### src/rtl/sm_arith_pkg.sv
// Shared types and helpers for the sign-magnitude add/subtract unit.
// Operand layout: [SM_SIGN_POS] = sign (1 = negative), low SM_MAG_W bits = magnitude.
package sm_arith_pkg;

    localparam int   SM_MAG_W    = 7;
    localparam int   SM_SIGN_POS = SM_MAG_W;

    localparam logic OP_ADD = 1'b0;
    localparam logic OP_SUB = 1'b1;

    typedef struct packed {
        logic                sign_a;
        logic                sign_b_eff;
        logic [SM_MAG_W-1:0] mag_a;
        logic [SM_MAG_W-1:0] mag_b;
        logic                a_ge_b;
    } sm_s1_t;

    // Sign of a sign-magnitude value with -0 folded onto +0.
    function automatic logic sm_sign_of(input logic [SM_MAG_W:0] v);
        return v[SM_SIGN_POS] & (|v[SM_SIGN_POS-1:0]);
    endfunction

endpackage

### src/rtl/sm_mag_cmp.sv
// Combinational unsigned magnitude comparator: o_a_ge_b = (i_mag_a >= i_mag_b).
module sm_mag_cmp #(
    parameter int W = 7
) (
    input  logic [W-1:0] i_mag_a,
    input  logic [W-1:0] i_mag_b,
    output logic         o_a_ge_b
);

    assign o_a_ge_b = (i_mag_a >= i_mag_b);

endmodule

### src/rtl/sm_addsub_unit.sv
// Two-stage sign-magnitude adder/subtractor with valid/ready on both sides.
// Build option SM_ADDSUB_SAT_EN: saturate the magnitude on overflow instead of wrapping.
module sm_addsub_unit
    import sm_arith_pkg::*;
#(
    parameter int MAG_W = SM_MAG_W
) (
    input  logic             clk,
    input  logic             rst_n,
    input  logic             in_valid,
    output logic             in_ready,
    input  logic             in_op,
    input  logic [MAG_W:0]   in_a,
    input  logic [MAG_W:0]   in_b,
    output logic             out_valid,
    input  logic             out_ready,
    output logic [MAG_W:0]   out_result,
    output logic             out_zero,
    output logic             out_neg,
    output logic             out_ovf
);

    // Handshake: a beat moves on a side when valid && ready are both high at
    // the rising edge; valid never waits on ready, and data is held while
    // valid is high and ready is low.

    logic             r_s1_valid;
    sm_s1_t           r_s1;
    logic             r_s2_valid;
    logic [MAG_W:0]   r_out_result;
    logic             r_out_zero;
    logic             r_out_neg;
    logic             r_out_ovf;

    logic             w_s2_load;
    logic             w_s1_free;
    logic             w_a_ge_b;
    sm_s1_t           w_s1_next;
    logic [MAG_W:0]   w_sum;
    logic             w_same;
    logic [MAG_W-1:0] w_mag;
    logic             w_sign;
    logic             w_ovf;
    logic             w_zero;
    logic             w_neg;

    assign w_s2_load = r_s1_valid && (!r_s2_valid || out_ready);
    assign w_s1_free = !r_s1_valid || w_s2_load;
    assign in_ready  = w_s1_free;

    sm_mag_cmp #(
        .W (MAG_W)
    ) u_mag_cmp (
        .i_mag_a  (in_a[MAG_W-1:0]),
        .i_mag_b  (in_b[MAG_W-1:0]),
        .o_a_ge_b (w_a_ge_b)
    );

    // Subtraction is addition with B's sign flipped; -0 inputs become +0.
    always_comb begin
        w_s1_next            = '0;
        w_s1_next.sign_a     = sm_sign_of(in_a);
        w_s1_next.sign_b_eff = sm_sign_of({in_b[MAG_W] ^ (in_op == OP_SUB), in_b[MAG_W-1:0]});
        w_s1_next.mag_a      = in_a[MAG_W-1:0];
        w_s1_next.mag_b      = in_b[MAG_W-1:0];
        w_s1_next.a_ge_b     = w_a_ge_b;
    end

    assign w_sum  = {1'b0, r_s1.mag_a} + {1'b0, r_s1.mag_b};
    assign w_same = (r_s1.sign_a == r_s1.sign_b_eff);

    always_comb begin
        w_mag  = '0;
        w_sign = 1'b0;
        w_ovf  = 1'b0;
        if (w_same) begin
            w_sign = r_s1.sign_a;
            w_ovf  = w_sum[MAG_W];
            w_mag  = w_sum[MAG_W-1:0];
`ifdef SM_ADDSUB_SAT_EN
            if (w_ovf) begin
                w_mag = '1;
            end
`endif
        end else if (r_s1.a_ge_b) begin
            w_sign = r_s1.sign_a;
            w_mag  = r_s1.mag_a - r_s1.mag_b;
        end else begin
            w_sign = r_s1.sign_b_eff;
            w_mag  = r_s1.mag_b - r_s1.mag_a;
        end
    end

    // A zero magnitude is always reported as +0, even after a wrapping overflow.
    assign w_zero = (w_mag == '0);
    assign w_neg  = w_sign && !w_zero;

    always_ff @(posedge clk or negedge rst_n) begin
        if (!rst_n) begin
            r_s1_valid   <= 1'b0;
            r_s1         <= '0;
            r_s2_valid   <= 1'b0;
            r_out_result <= '0;
            r_out_zero   <= 1'b0;
            r_out_neg    <= 1'b0;
            r_out_ovf    <= 1'b0;
        end else begin
            if (w_s1_free) begin
                r_s1_valid <= in_valid;
                if (in_valid) begin
                    r_s1 <= w_s1_next;
                end
            end
            if (w_s2_load) begin
                r_s2_valid   <= 1'b1;
                r_out_result <= {w_neg, w_mag};
                r_out_zero   <= w_zero;
                r_out_neg    <= w_neg;
                r_out_ovf    <= w_ovf;
            end else if (out_ready) begin
                r_s2_valid <= 1'b0;
            end
        end
    end

    assign out_valid  = r_s2_valid;
    assign out_result = r_out_result;
    assign out_zero   = r_out_zero;
    assign out_neg    = r_out_neg;
    assign out_ovf    = r_out_ovf;

endmodule

### config.mk
export PLATFORM = ihp-sg13g2
export DESIGN_NAME = sm_addsub_unit
export DESIGN_NICKNAME = d
export VERILOG_FILES = /design/src/rtl/sm_arith_pkg.sv /design/src/rtl/sm_mag_cmp.sv /design/src/rtl/sm_addsub_unit.sv
export SDC_FILE = /design/constraint.sdc
export NUM_CORES = 1
export LEC_CHECK = 0
export BUFFER_PORTS_ARGS = -buffer_cell sg13g2_buf_1
export CAP_MARGIN = 10
export CORE_AREA = 22 22 89 125
export DETAILED_ROUTE_END_ITERATION = 16
export DIE_AREA = 0 0 111 147
export PLACE_DENSITY_LB_ADDON = 0.1
export SETUP_SLACK_MARGIN = 0.02
export SYNTH_ARGS = -nofsm -noshare
export SYNTH_HDL_FRONTEND = slang
export SYNTH_SLANG_ARGS = --single-unit
export TNS_END_PERCENT = 5
### constraint.sdc
create_clock -name clk -period 3.6 [get_ports clk]
set_input_delay 0.18 -clock clk [delete_from_list [all_inputs] [get_ports clk]]
set_output_delay 0.18 -clock clk [all_outputs]
set_load 0.005 [all_outputs]
==> results_dict.tcl, run 1 <==
set metrics [dict create \
    hold_viol 0 \
    drv_fanout 0 \
    grt_pass1_wl_mm 11.79 \
    yosysSeqAreaShare_pct 35.04 \
    ys_ff_latch 29 \
    worst_path_largest_cell_delay_ns 0.29 \
    clock_latency_ns 0.22 \
    port_buffers 33 \
    cts_made_buffers 9 \
    crit_chain "xnor2_1, buf_1, o21ai_1, nor4_1, nor4_2, and3_1, nor4_2, nand4_1, and2_1" \
    antenna_found_initial 0 \
    wl_per_cell_microns 22.12 \
    clkTransAtPathRegs_ns 0.04 \
    hold_path.class "input port to flip-flop" \
    cp_max_fo 8 \
    p_comb_share_pct 33.0 \
    peakVddDrop_uv 2428 \
    antennaDiodeCount 0 \
    post_route_cells_drive_above_1_share_pct 5.136 \
    drt-total-wl_mm 7.321 \
    timing_worst_setup_path_type "flip-flop to flip-flop" \
    area_growth_pct 7.472 \
    nets 351 \
    synth_cells 282 \
    viasPerCell 6.242 \
    drv_cap 0 \
    multiInputGateArea_sq_um 2332 \
    clkPwrFrac_pct 16.0 \
    cp-end-kind "flip-flop" \
    taps 0 \
    setup_tns_ns 0 \
    metal4_length_microns 251 \
    pwr-share-seq_pct 51.0 \
    vias 2066 \
    die_y_microns 147 \
    wl_metal2_mm 4.162 \
    dieArea_sq_um 16320 \
    setup_viol 0 \
    sw_frac_of_total_pct 28.82 \
    gp_congestion 0.5411 \
    yosys_most_used_dff "dfrbpq_1" \
    crit_path_start_kind "flip-flop" \
    yosys.area_share.simple_pct 28.77 \
    fp-row-count 27 \
    postCtsSetupBuffers 0 \
    critical_path.top_delay_family "simple AND/OR/NAND/NOR gates" \
    place_inst 319 \
    start_util_pct 59.55 \
    path_buf_inv 1 \
    drt-initial-drc-count 164 \
    layout.cells.non_filler 331 \
    yosys_warnings 1 \
    synth.distinct_cells 32 \
    syn_area_per_cell_sq_um 14.38 \
    wl_metal3_mm 2.864 \
    intPower_w 0.0007750 \
    ant_nets 0 \
    tightest_slew_ns 0.3237 \
    syn_area_sq_um 4055 \
    clock_sinks 29 \
    finClkSkew_ns 0.004649 \
    cts_resized 0 \
    clockRootBuffer "buf_4" \
    htreeDepth 3 \
    mappedNetlistNets 303 \
    cp.arrival_ns 1.84 \
    power.density_nw_per_um2 249.9 \
    yosys.area_share.xor_xnor_pct 5.011 \
    synthMuxAreaShare_pct 6.712 \
    cts_tree "built" \
    post-place-ws_ns 1.896 \
    grt_pass1_vias 1999 \
    fill_cells 375 \
    fmax_mhz 577.2 \
    grt-ovfl-total 0 \
    synth_compound_area_share_pct 17.00 \
    regArea_sq_um 1421 \
    coreArea_sq_um 6809 \
    crit_path_frequent_cell "nor4_2" \
    fin_crit_sh_pct 48.13 \
    slew_headroom_pct 87.09 \
    setup_slack_ns 1.867 \
    drcViolationCount 0 \
    place_hpwl_mm 5.948 \
    grt_max_degree 9 \
    synth_comb_area_leader "simple AND/OR/NAND/NOR gates" \
    status "complete, no violations" \
    switchingPower_w 0.0003138 \
    postCtsHoldBufs 0 \
    slew_viol_final 0 \
    cts_buffer_depth 2 \
    crit_slowest_cell "xnor2_1" \
    p_leak_nw 170.1 \
    die_w_microns 111 \
    grt_setup_unrepaired "false" \
    num_io_pins 34 \
    fin_crit_ns 1.733 \
    firstDrtPassIters 4 \
    grt_usage_pct 6.668 \
    required_ns 3.71 \
]
==> per-stage QoR <==
stage          area [sq um]  hold slack [ns]  power [W]  util (%)
6_report               4358           0.1348   0.001089     64.00
5_1_grt                4358           0.1169   0.001155     64.00
4_1_cts                4358           0.1223   0.001095     64.00
3_5_place_dp           4211           0.2739  0.0009186     61.84
3_3_place_gp           4211           0.2691  0.0009128     61.84
2_1_floorplan          4055           0.2699  0.0008404         -
==> placed cells by master (no fill, tap or decap), drive strengths merged, types with 7 or more instances in the layout <==
cell,n
buf,63
o21ai,33
dfrbpq,29
nand2,26
a21oi,19
nor2,19
mux2,15
inv,15
nor2b,15
nand2b,13
nor3,10
xnor2,10
nand3,10
nand3b,7
and2,7
a21o,7
==> registers in the layout, indices dropped and copies added (netlist names) <==
register	cells
r_s1_valid	1
out_zero	1
r_s1	17
out_valid	1
out_ovf	1
out_result	8
==> logic make-up after synthesis <==
family,Yosys count
buffers and inverters,29
AND/OR/NAND/NOR,126
multiplexers,15
XOR/XNOR,14
AO/OA/AOI/OAI,69
flip-flops,29
==> routing by layer <==
layer   GRT usage [%]  vias up  share of wire, %
Metal3          9.073       55                39
Metal2          18.86      899                57
Metal1              -     1108                 -
Metal4              0        4               3.4
Metal5              0        -              0.57
==> worst reg2reg max path, stage by stage, from the launching register on <==
cell	delay, ns
dfrbpq_1	0.22
xnor2_1	0.29
buf_1	0.23
o21ai_1	0.10
nor4_1	0.18
nor4_2	0.09
and3_1	0.11
nor4_2	0.13
nand4_1	0.14
and2_1	0.11
==> power by group through the flow <==
stage / logic (W) / registers (W) / clock network [W]
global route: 0.000400 / 0.000563 / 0.000193
CTS: 0.000359 / 0.000557 / 0.000180
finish: 0.000359 / 0.000555 / 0.000175
detailed placement: 0.000358 / 0.000561 / 0
global placement: 0.000354 / 0.000558 / 0
floorplan: 0.000286 / 0.000554 / 0
==> cells in the mapped netlist (5+ instances only) <==
library cell | n | area (sq um)
o21ai_1 | 33 | 299.4
dfrbpq_1 | 29 | 1421
nand2_1 | 26 | 188.7
a21oi_1 | 19 | 172.4
nor2_1 | 19 | 137.9
mux2_1 | 15 | 272.2
nand2b_1 | 13 | 117.9
nor2b_1 | 12 | 108.9
inv_1 | 11 | 59.88
nand3_1 | 10 | 90.72
nor3_1 | 10 | 90.72
xnor2_1 | 10 | 145.2
and2_1 | 7 | 63.50
nand3b_1 | 7 | 88.91
a21o_1 | 6 | 76.20
buf_1 | 6 | 43.55
buf_8 | 6 | 141.5
a221oi_1 | 5 | 72.58
a22oi_1 | 5 | 54.24
nand4_1 | 5 | 54.43
==> path summary, 6_finish.rpt <==
path | startpoint | end | slack [ns] | cells after the start
max | r_s1[16] | out_result[7] | 1.87 | 9
min | in_valid | r_s1_valid | 0.13 | 2
max reg2reg | r_s1[16] | out_result[7] | 1.87 | 9
min reg2reg | out_result[0] | out_result[0] | 0.28 | 2
max in group asynchronous | rst_n | r_s1[1] | 2.77 | 3
min in group asynchronous | rst_n | out_valid | 0.30 | 1
==> area by class of cell <==
type	instances	share of cell area, %
inverter	12	1.540
clock buffer	9	2.998
timing repair buffer	54	8.992
sequential	29	32.60
clock inverter	3	0.3747
multi-input combinational	224	53.50
No activity file was read; power rests on OpenSTA's default activity.
==> run 2: changes to the inputs <==
CORE_AREA = 22 22 91 128   (was 22 22 89 125)
DIE_AREA = 0 0 113 150   (was 0 0 111 147)
clock period = 1.7 ns   (was 3.6 ns; I/O delays follow)
==> run 2 against run 1 <==
Against the previous run:
- hold slack worse by 0.11 ns
- non-clock buffer count up 10
- global-route usage up 0.12 points
- sequential power up 110%
- clock skew about the same
- register-to-register slack worse by 1.7 ns
- fmax up 11%
- highest routed layer is now Metal4
- sequential share of layout area down 0.56 points
- design area up 1.9%
- combinational power up 120%
==> results_dict.tcl, run 2 (synthesis results as in run 1) <==
set metrics [dict create \
    status "complete, no violations" \
    setup_tns_ns 0 \
    hold_start "in_a[7]" \
    cp.depth 9 \
    fin_crit_ns 1.558 \
    postCtsSetupBuffers 0 \
    post_route_cells_drive_above_1_share_pct 6.452 \
    fp-row-count 27 \
    wl_metal3_mm 3.092 \
    slew_viol_final 0 \
    crit_path_start_kind "flip-flop" \
    crit_path_frequent_cell "xnor2_1" \
    wl_per_cell_microns 22.63 \
    regMostFlops "r_s1" \
    worst_path_largest_cell_delay_ns 0.26 \
    power.density_nw_per_um2 527.9 \
    cts_buffer_depth 2 \
    cp-end-kind "flip-flop" \
    vias 2108 \
    coreArea_sq_um 7005 \
    finalInstanceArea_sq_um 4440 \
    path_buf_inv 1 \
    drt-total-wl_mm 7.717 \
    metal4_length_microns 419 \
    grt_pass1_wl_mm 12.34 \
    firstDrtPassIters 4 \
    cp.arrival_ns 1.67 \
    critical_path.top_delay_family "simple AND/OR/NAND/NOR gates" \
    crit_chain "buf_2, xnor2_1, xnor2_1, o21ai_1, nand3b_1, mux2_1, nor4_2, nand4_1, and2_1" \
    rr_worst_depth 9 \
    htreeDepth 3 \
    hold_path.class "input port to flip-flop" \
    grt_setup_unrepaired "false" \
    grt_usage_pct 6.787 \
    nets 361 \
    place_hpwl_mm 6.204 \
    ant_nets 0 \
    gp_congestion 0.5310 \
    finClkSkew_ns 0.004750 \
    crit_slowest_cell "dfrbpq_1" \
    antenna_found_initial 0 \
    required_ns 1.82 \
    slew_headroom_pct 90.83 \
    p_leak_nw 174.7 \
    timing_worst_setup_path_type "flip-flop to flip-flop" \
    setup_viol 0 \
    area_growth_pct 9.486 \
    r2r-start "r_s1[9]" \
    cp-startpoint "r_s1[9]" \
    fin_crit_sh_pct 91.66 \
    tightest_slew_ns 0.2299 \
    clock_latency_ns 0.23 \
    die_w_microns 113 \
    grt-ovfl-total 0 \
    taps 0 \
    largest_reg_flops 17 \
    peakVddDrop_uv 4250 \
    drt-initial-drc-count 157 \
    drv_cap 0 \
    drcViolationCount 0 \
    postCtsHoldBufs 0 \
    placed_cell_area_sq_um 4291 \
    final_common_cell "buf_1" \
    port_buffers 33 \
    clock_sinks 29 \
    grt_pass1_vias 2036 \
    num_io_pins 34 \
    viasPerCell 6.182 \
    clockRootBuffer "buf_4" \
    cp_max_fo 8 \
    hold-path-cell-count 3 \
    fmax_mhz 641.8 \
    cts_made_buffers 9 \
    antennaDiodeCount 0 \
    dieArea_sq_um 16950 \
    clkTransAtPathRegs_ns 0.04 \
    grt_max_degree 9 \
    hold_viol 0 \
    start_util_pct 57.89 \
    wl_metal2_mm 4.206 \
    drv_fanout 0 \
    cts_tree "built" \
    final_cell_mix "60 x buf_1, 33 x o21ai_1, 28 x dfrbpq_1" \
    die_y_microns 150 \
]
==> run 2: layout make-up <==
cell class | instances | area (sq um)
flip-flops and latches | 29 | 1422
clock buffers | 9 | 130.6
repair buffers | 64 | 471.7
clock inverters | 3 | 16.33
multi-input cells | 224 | 2332
inverters | 12 | 67.13
fillers | 412 | 2566
==> run 2: worst paths after layout <==
| path | slack, ns | to |
|---|---|---|
| setup / recovery | 0.14 | out_result[7] |
| hold / removal | 0.02 | r_s1[16] |
| setup reg to reg | 0.14 | out_result[7] |
| hold reg to reg | 0.28 | out_result[0] |
| max in group asynchronous | 1.09 | r_s1_valid |
| min in group asynchronous | 0.20 | r_s1[8] |
==> run 2: worst min-delay path, delay by kind of cell <==
kind                   cells  cell delay [ns]
buffers and inverters      1             0.05
AOI/OAI and AO/OA          1             0.05
and+or+nand+nor            1             0.03
==> run 2: timing repair <==
item                                    CTS  global route
endpoints found under the setup margin    0             1
resized for setup                         0             1
endpoints found under the hold margin     0             0
==> run 2: where the power goes <==
| group | switching, W | internal, W |
|---|---|---|
| logic | 0.000424 | 0.000353 |
| registers | 0.0000860 | 0.00111 |
| clock network | 0.000174 | 0.000198 |
==> run 2: per-stage QoR <==
step / utilization (%) / instances / worst slack [ns] / hold WS, ns / power [W]
2_1_floorplan: - / 282 / 0.2844 / 0.1818 / 0.001780
3_3_place_gp: 61.25 / 329 / 0.1902 / 0.2541 / 0.001964
3_5_place_dp: 61.25 / 329 / 0.1535 / 0.2531 / 0.001980
4_1_cts: 63.35 / 341 / 0.1465 / 0.01264 / 0.002357
5_1_grt: 63.38 / 341 / 0.02136 / 0.004141 / 0.002490
6_report: 63.38 / 341 / 0.1418 / 0.02086 / 0.002344
==> run 2: per-layer routing <==
| metal | global-route usage, % | part of all wire [%] | up-vias |
|---|---|---|---|
| Metal2 | 19.04 | 55 | 924 |
| Metal1 | - | - | 1124 |
| Metal5 | 0 | 0 | - |
| Metal4 | 0 | 5.4 | 0 |
| Metal3 | 9.372 | 40 | 60 |
==> run 3: changes to the inputs <==
CORE_AREA = 22 22 89 125   (was 22 22 91 128)
DIE_AREA = 0 0 111 147   (was 0 0 113 150)
REMOVE_ABC_BUFFERS = 1   (was default)
clock period = 1.94 ns   (was 1.7 ns; I/O delays follow)
==> run 3 against run 2 <==
Against the previous run:
- wire length decreased by 0.25%
- register-to-register slack gained 0.17 ns
- critical path depth did not move
- design area is 1.3% lower
- clock skew rose by 0.0031 ns
- die area fell by 3.7%
- largest power group unchanged
- total power fell by 13%
- combinational power decreased by 14%
- global-route usage up 0.18 points
- clock power decreased by 12%
- fmax decreased by 4.5%
==> results_dict.tcl, run 3 (synthesis results as in run 1) <==
set metrics [dict create \
    drv_fanout 0 \
    grt_pass1_vias 1975 \
    port_buffers 33 \
    timing_worst_setup_path_type "flip-flop to flip-flop" \
    cp.arrival_ns 1.75 \
    cts_resized 0 \
    setup_viol 0 \
    drt-total-wl_mm 7.698 \
    multiInputGateArea_sq_um 2332 \
    nets 354 \
    fin_util_pct 64.35 \
    p_leak_nw 169.3 \
    required_ns 2.06 \
    post-place-ws_ns 0.3612 \
    tightest_slew_ns 0.2446 \
    postCtsSetupBuffers 0 \
    grt-ovfl-total 0 \
    hold_slack_ns 0.05185 \
    wl_per_cell_microns 23.05 \
    htreeDepth 3 \
    cts_made_buffers 9 \
    cts_buffer_depth 2 \
    ant_nets 0 \
    crit_chain "xor2_1, buf_1, buf_1, nand2b_1, or4_1, and3_1, nor4_2, nand4_1, and2_1" \
    crit_path_start_kind "flip-flop" \
    setup_tns_ns 0 \
    slew_headroom_pct 90.24 \
    antennaDiodeCount 0 \
    die_y_microns 147 \
    setup_slack_ns 0.3079 \
    drv_cap 0 \
    final_cell_mix "56 x buf_1, 33 x o21ai_1, 29 x dfrbpq_1" \
    placed_cell_area_sq_um 4235 \
    fin_crit_sh_pct 84.13 \
    taps 0 \
    postCtsHoldBufs 0 \
    fmax_mhz 612.7 \
    vias 2123 \
    critical_path.top_delay_family "simple AND/OR/NAND/NOR gates" \
    post_route_cells_drive_above_1_share_pct 5.389 \
    hold_path.class "input port to flip-flop" \
    start_util_pct 59.55 \
    num_io_pins 34 \
    viasPerCell 6.356 \
    power.density_nw_per_um2 464.6 \
    grt_setup_unrepaired "false" \
    gp_congestion 0.5345 \
    cts_tree "built" \
    grt_pass1_wl_mm 12.20 \
    clock_sinks 29 \
    fin_crit_ns 1.632 \
    largest_reg_flops 17 \
    path_buf_inv 2 \
    fill_cells 381 \
    grt_usage_pct 6.962 \
    hold_viol 0 \
    cp-end-kind "flip-flop" \
    finalInstanceArea_sq_um 4382 \
    crit_slowest_cell "dfrbpq_1" \
    firstDrtPassIters 4 \
    fp-row-count 27 \
    grt_max_degree 9 \
    final_common_cell "buf_1" \
    drt-initial-drc-count 172 \
    slew_viol_final 0 \
    cp_max_fo 6 \
    regMostFlops "r_s1" \
    worst_path_largest_cell_delay_ns 0.23 \
    clockRootBuffer "buf_4" \
    status "complete, no violations" \
    clock_latency_ns 0.23 \
    regArea_sq_um 1421 \
    finClkSkew_ns 0.007844 \
    crit_path_frequent_cell "buf_1" \
    die_w_microns 111 \
    coreArea_sq_um 6809 \
    clkTransAtPathRegs_ns 0.04 \
    area_growth_pct 8.054 \
    peakVddDrop_uv 3942 \
    place_hpwl_mm 6.220 \
    dieArea_sq_um 16320 \
    antenna_found_initial 0 \
    drcViolationCount 0 \
]
run 3: changes by cell type in the layout (fill, tap and decap cells not counted):
cell      before  now
dfrbpq_2       1    0
dfrbpq_1      28   29
buf_2          4    1
buf_1         60   56
run 3: worst reg2reg max path, stage delays in order, from the launching register on:
cell      delay, ns
dfrbpq_1       0.23
xor2_1         0.17
buf_1          0.16
buf_1          0.16
nand2b_1       0.10
or4_1          0.21
and3_1         0.10
nor4_2         0.15
nand4_1        0.15
and2_1         0.11
run 3: layer usage:
layer	vias to the layer above	routed length, microns	track usage [%]
Metal5	-	0	0
Metal4	0	401	0
Metal3	57	2945	8.784
Metal2	955	4351	20.61
Metal1	1111	-	-
run 3: where the power goes:
| part | switching, W | internal, W |
|---|---|---|
| registers | 0.0000702 | 0.000971 |
| logic | 0.000368 | 0.000299 |
| clock network | 0.000154 | 0.000174 |
| total | 0.000592 | 0.00144 |
run 3: layout make-up:
class / instances / area share (%)
inverter: 12 / 1.532
clock inverter: 3 / 0.3727
clock buffer: 9 / 2.981
sequential: 29 / 32.42
multi-input combinational: 224 / 53.21
timing repair buffer: 57 / 9.482
run 3: metrics by stage:
step           cells  total power (W)
6_report         334         0.002036
5_1_grt          334         0.002165
4_1_cts          334         0.002049
3_5_place_dp     322         0.001716
3_3_place_gp     322         0.001704
2_1_floorplan    265         0.001500
run 3: final timing paths:
check                              start  slack (ns)  cells past startpoint             to
hold / removal                   in_a[7]        0.05                      3       r_s1[16]
max in group asynchronous          rst_n        1.19                      3       r_s1[13]
setup / recovery                r_s1[16]        0.31                      9  out_result[7]
hold reg to reg            out_result[5]        0.28                      2  out_result[5]
setup reg to reg                r_s1[16]        0.31                      9  out_result[7]
min in group asynchronous          rst_n        0.21                      1  out_result[0]
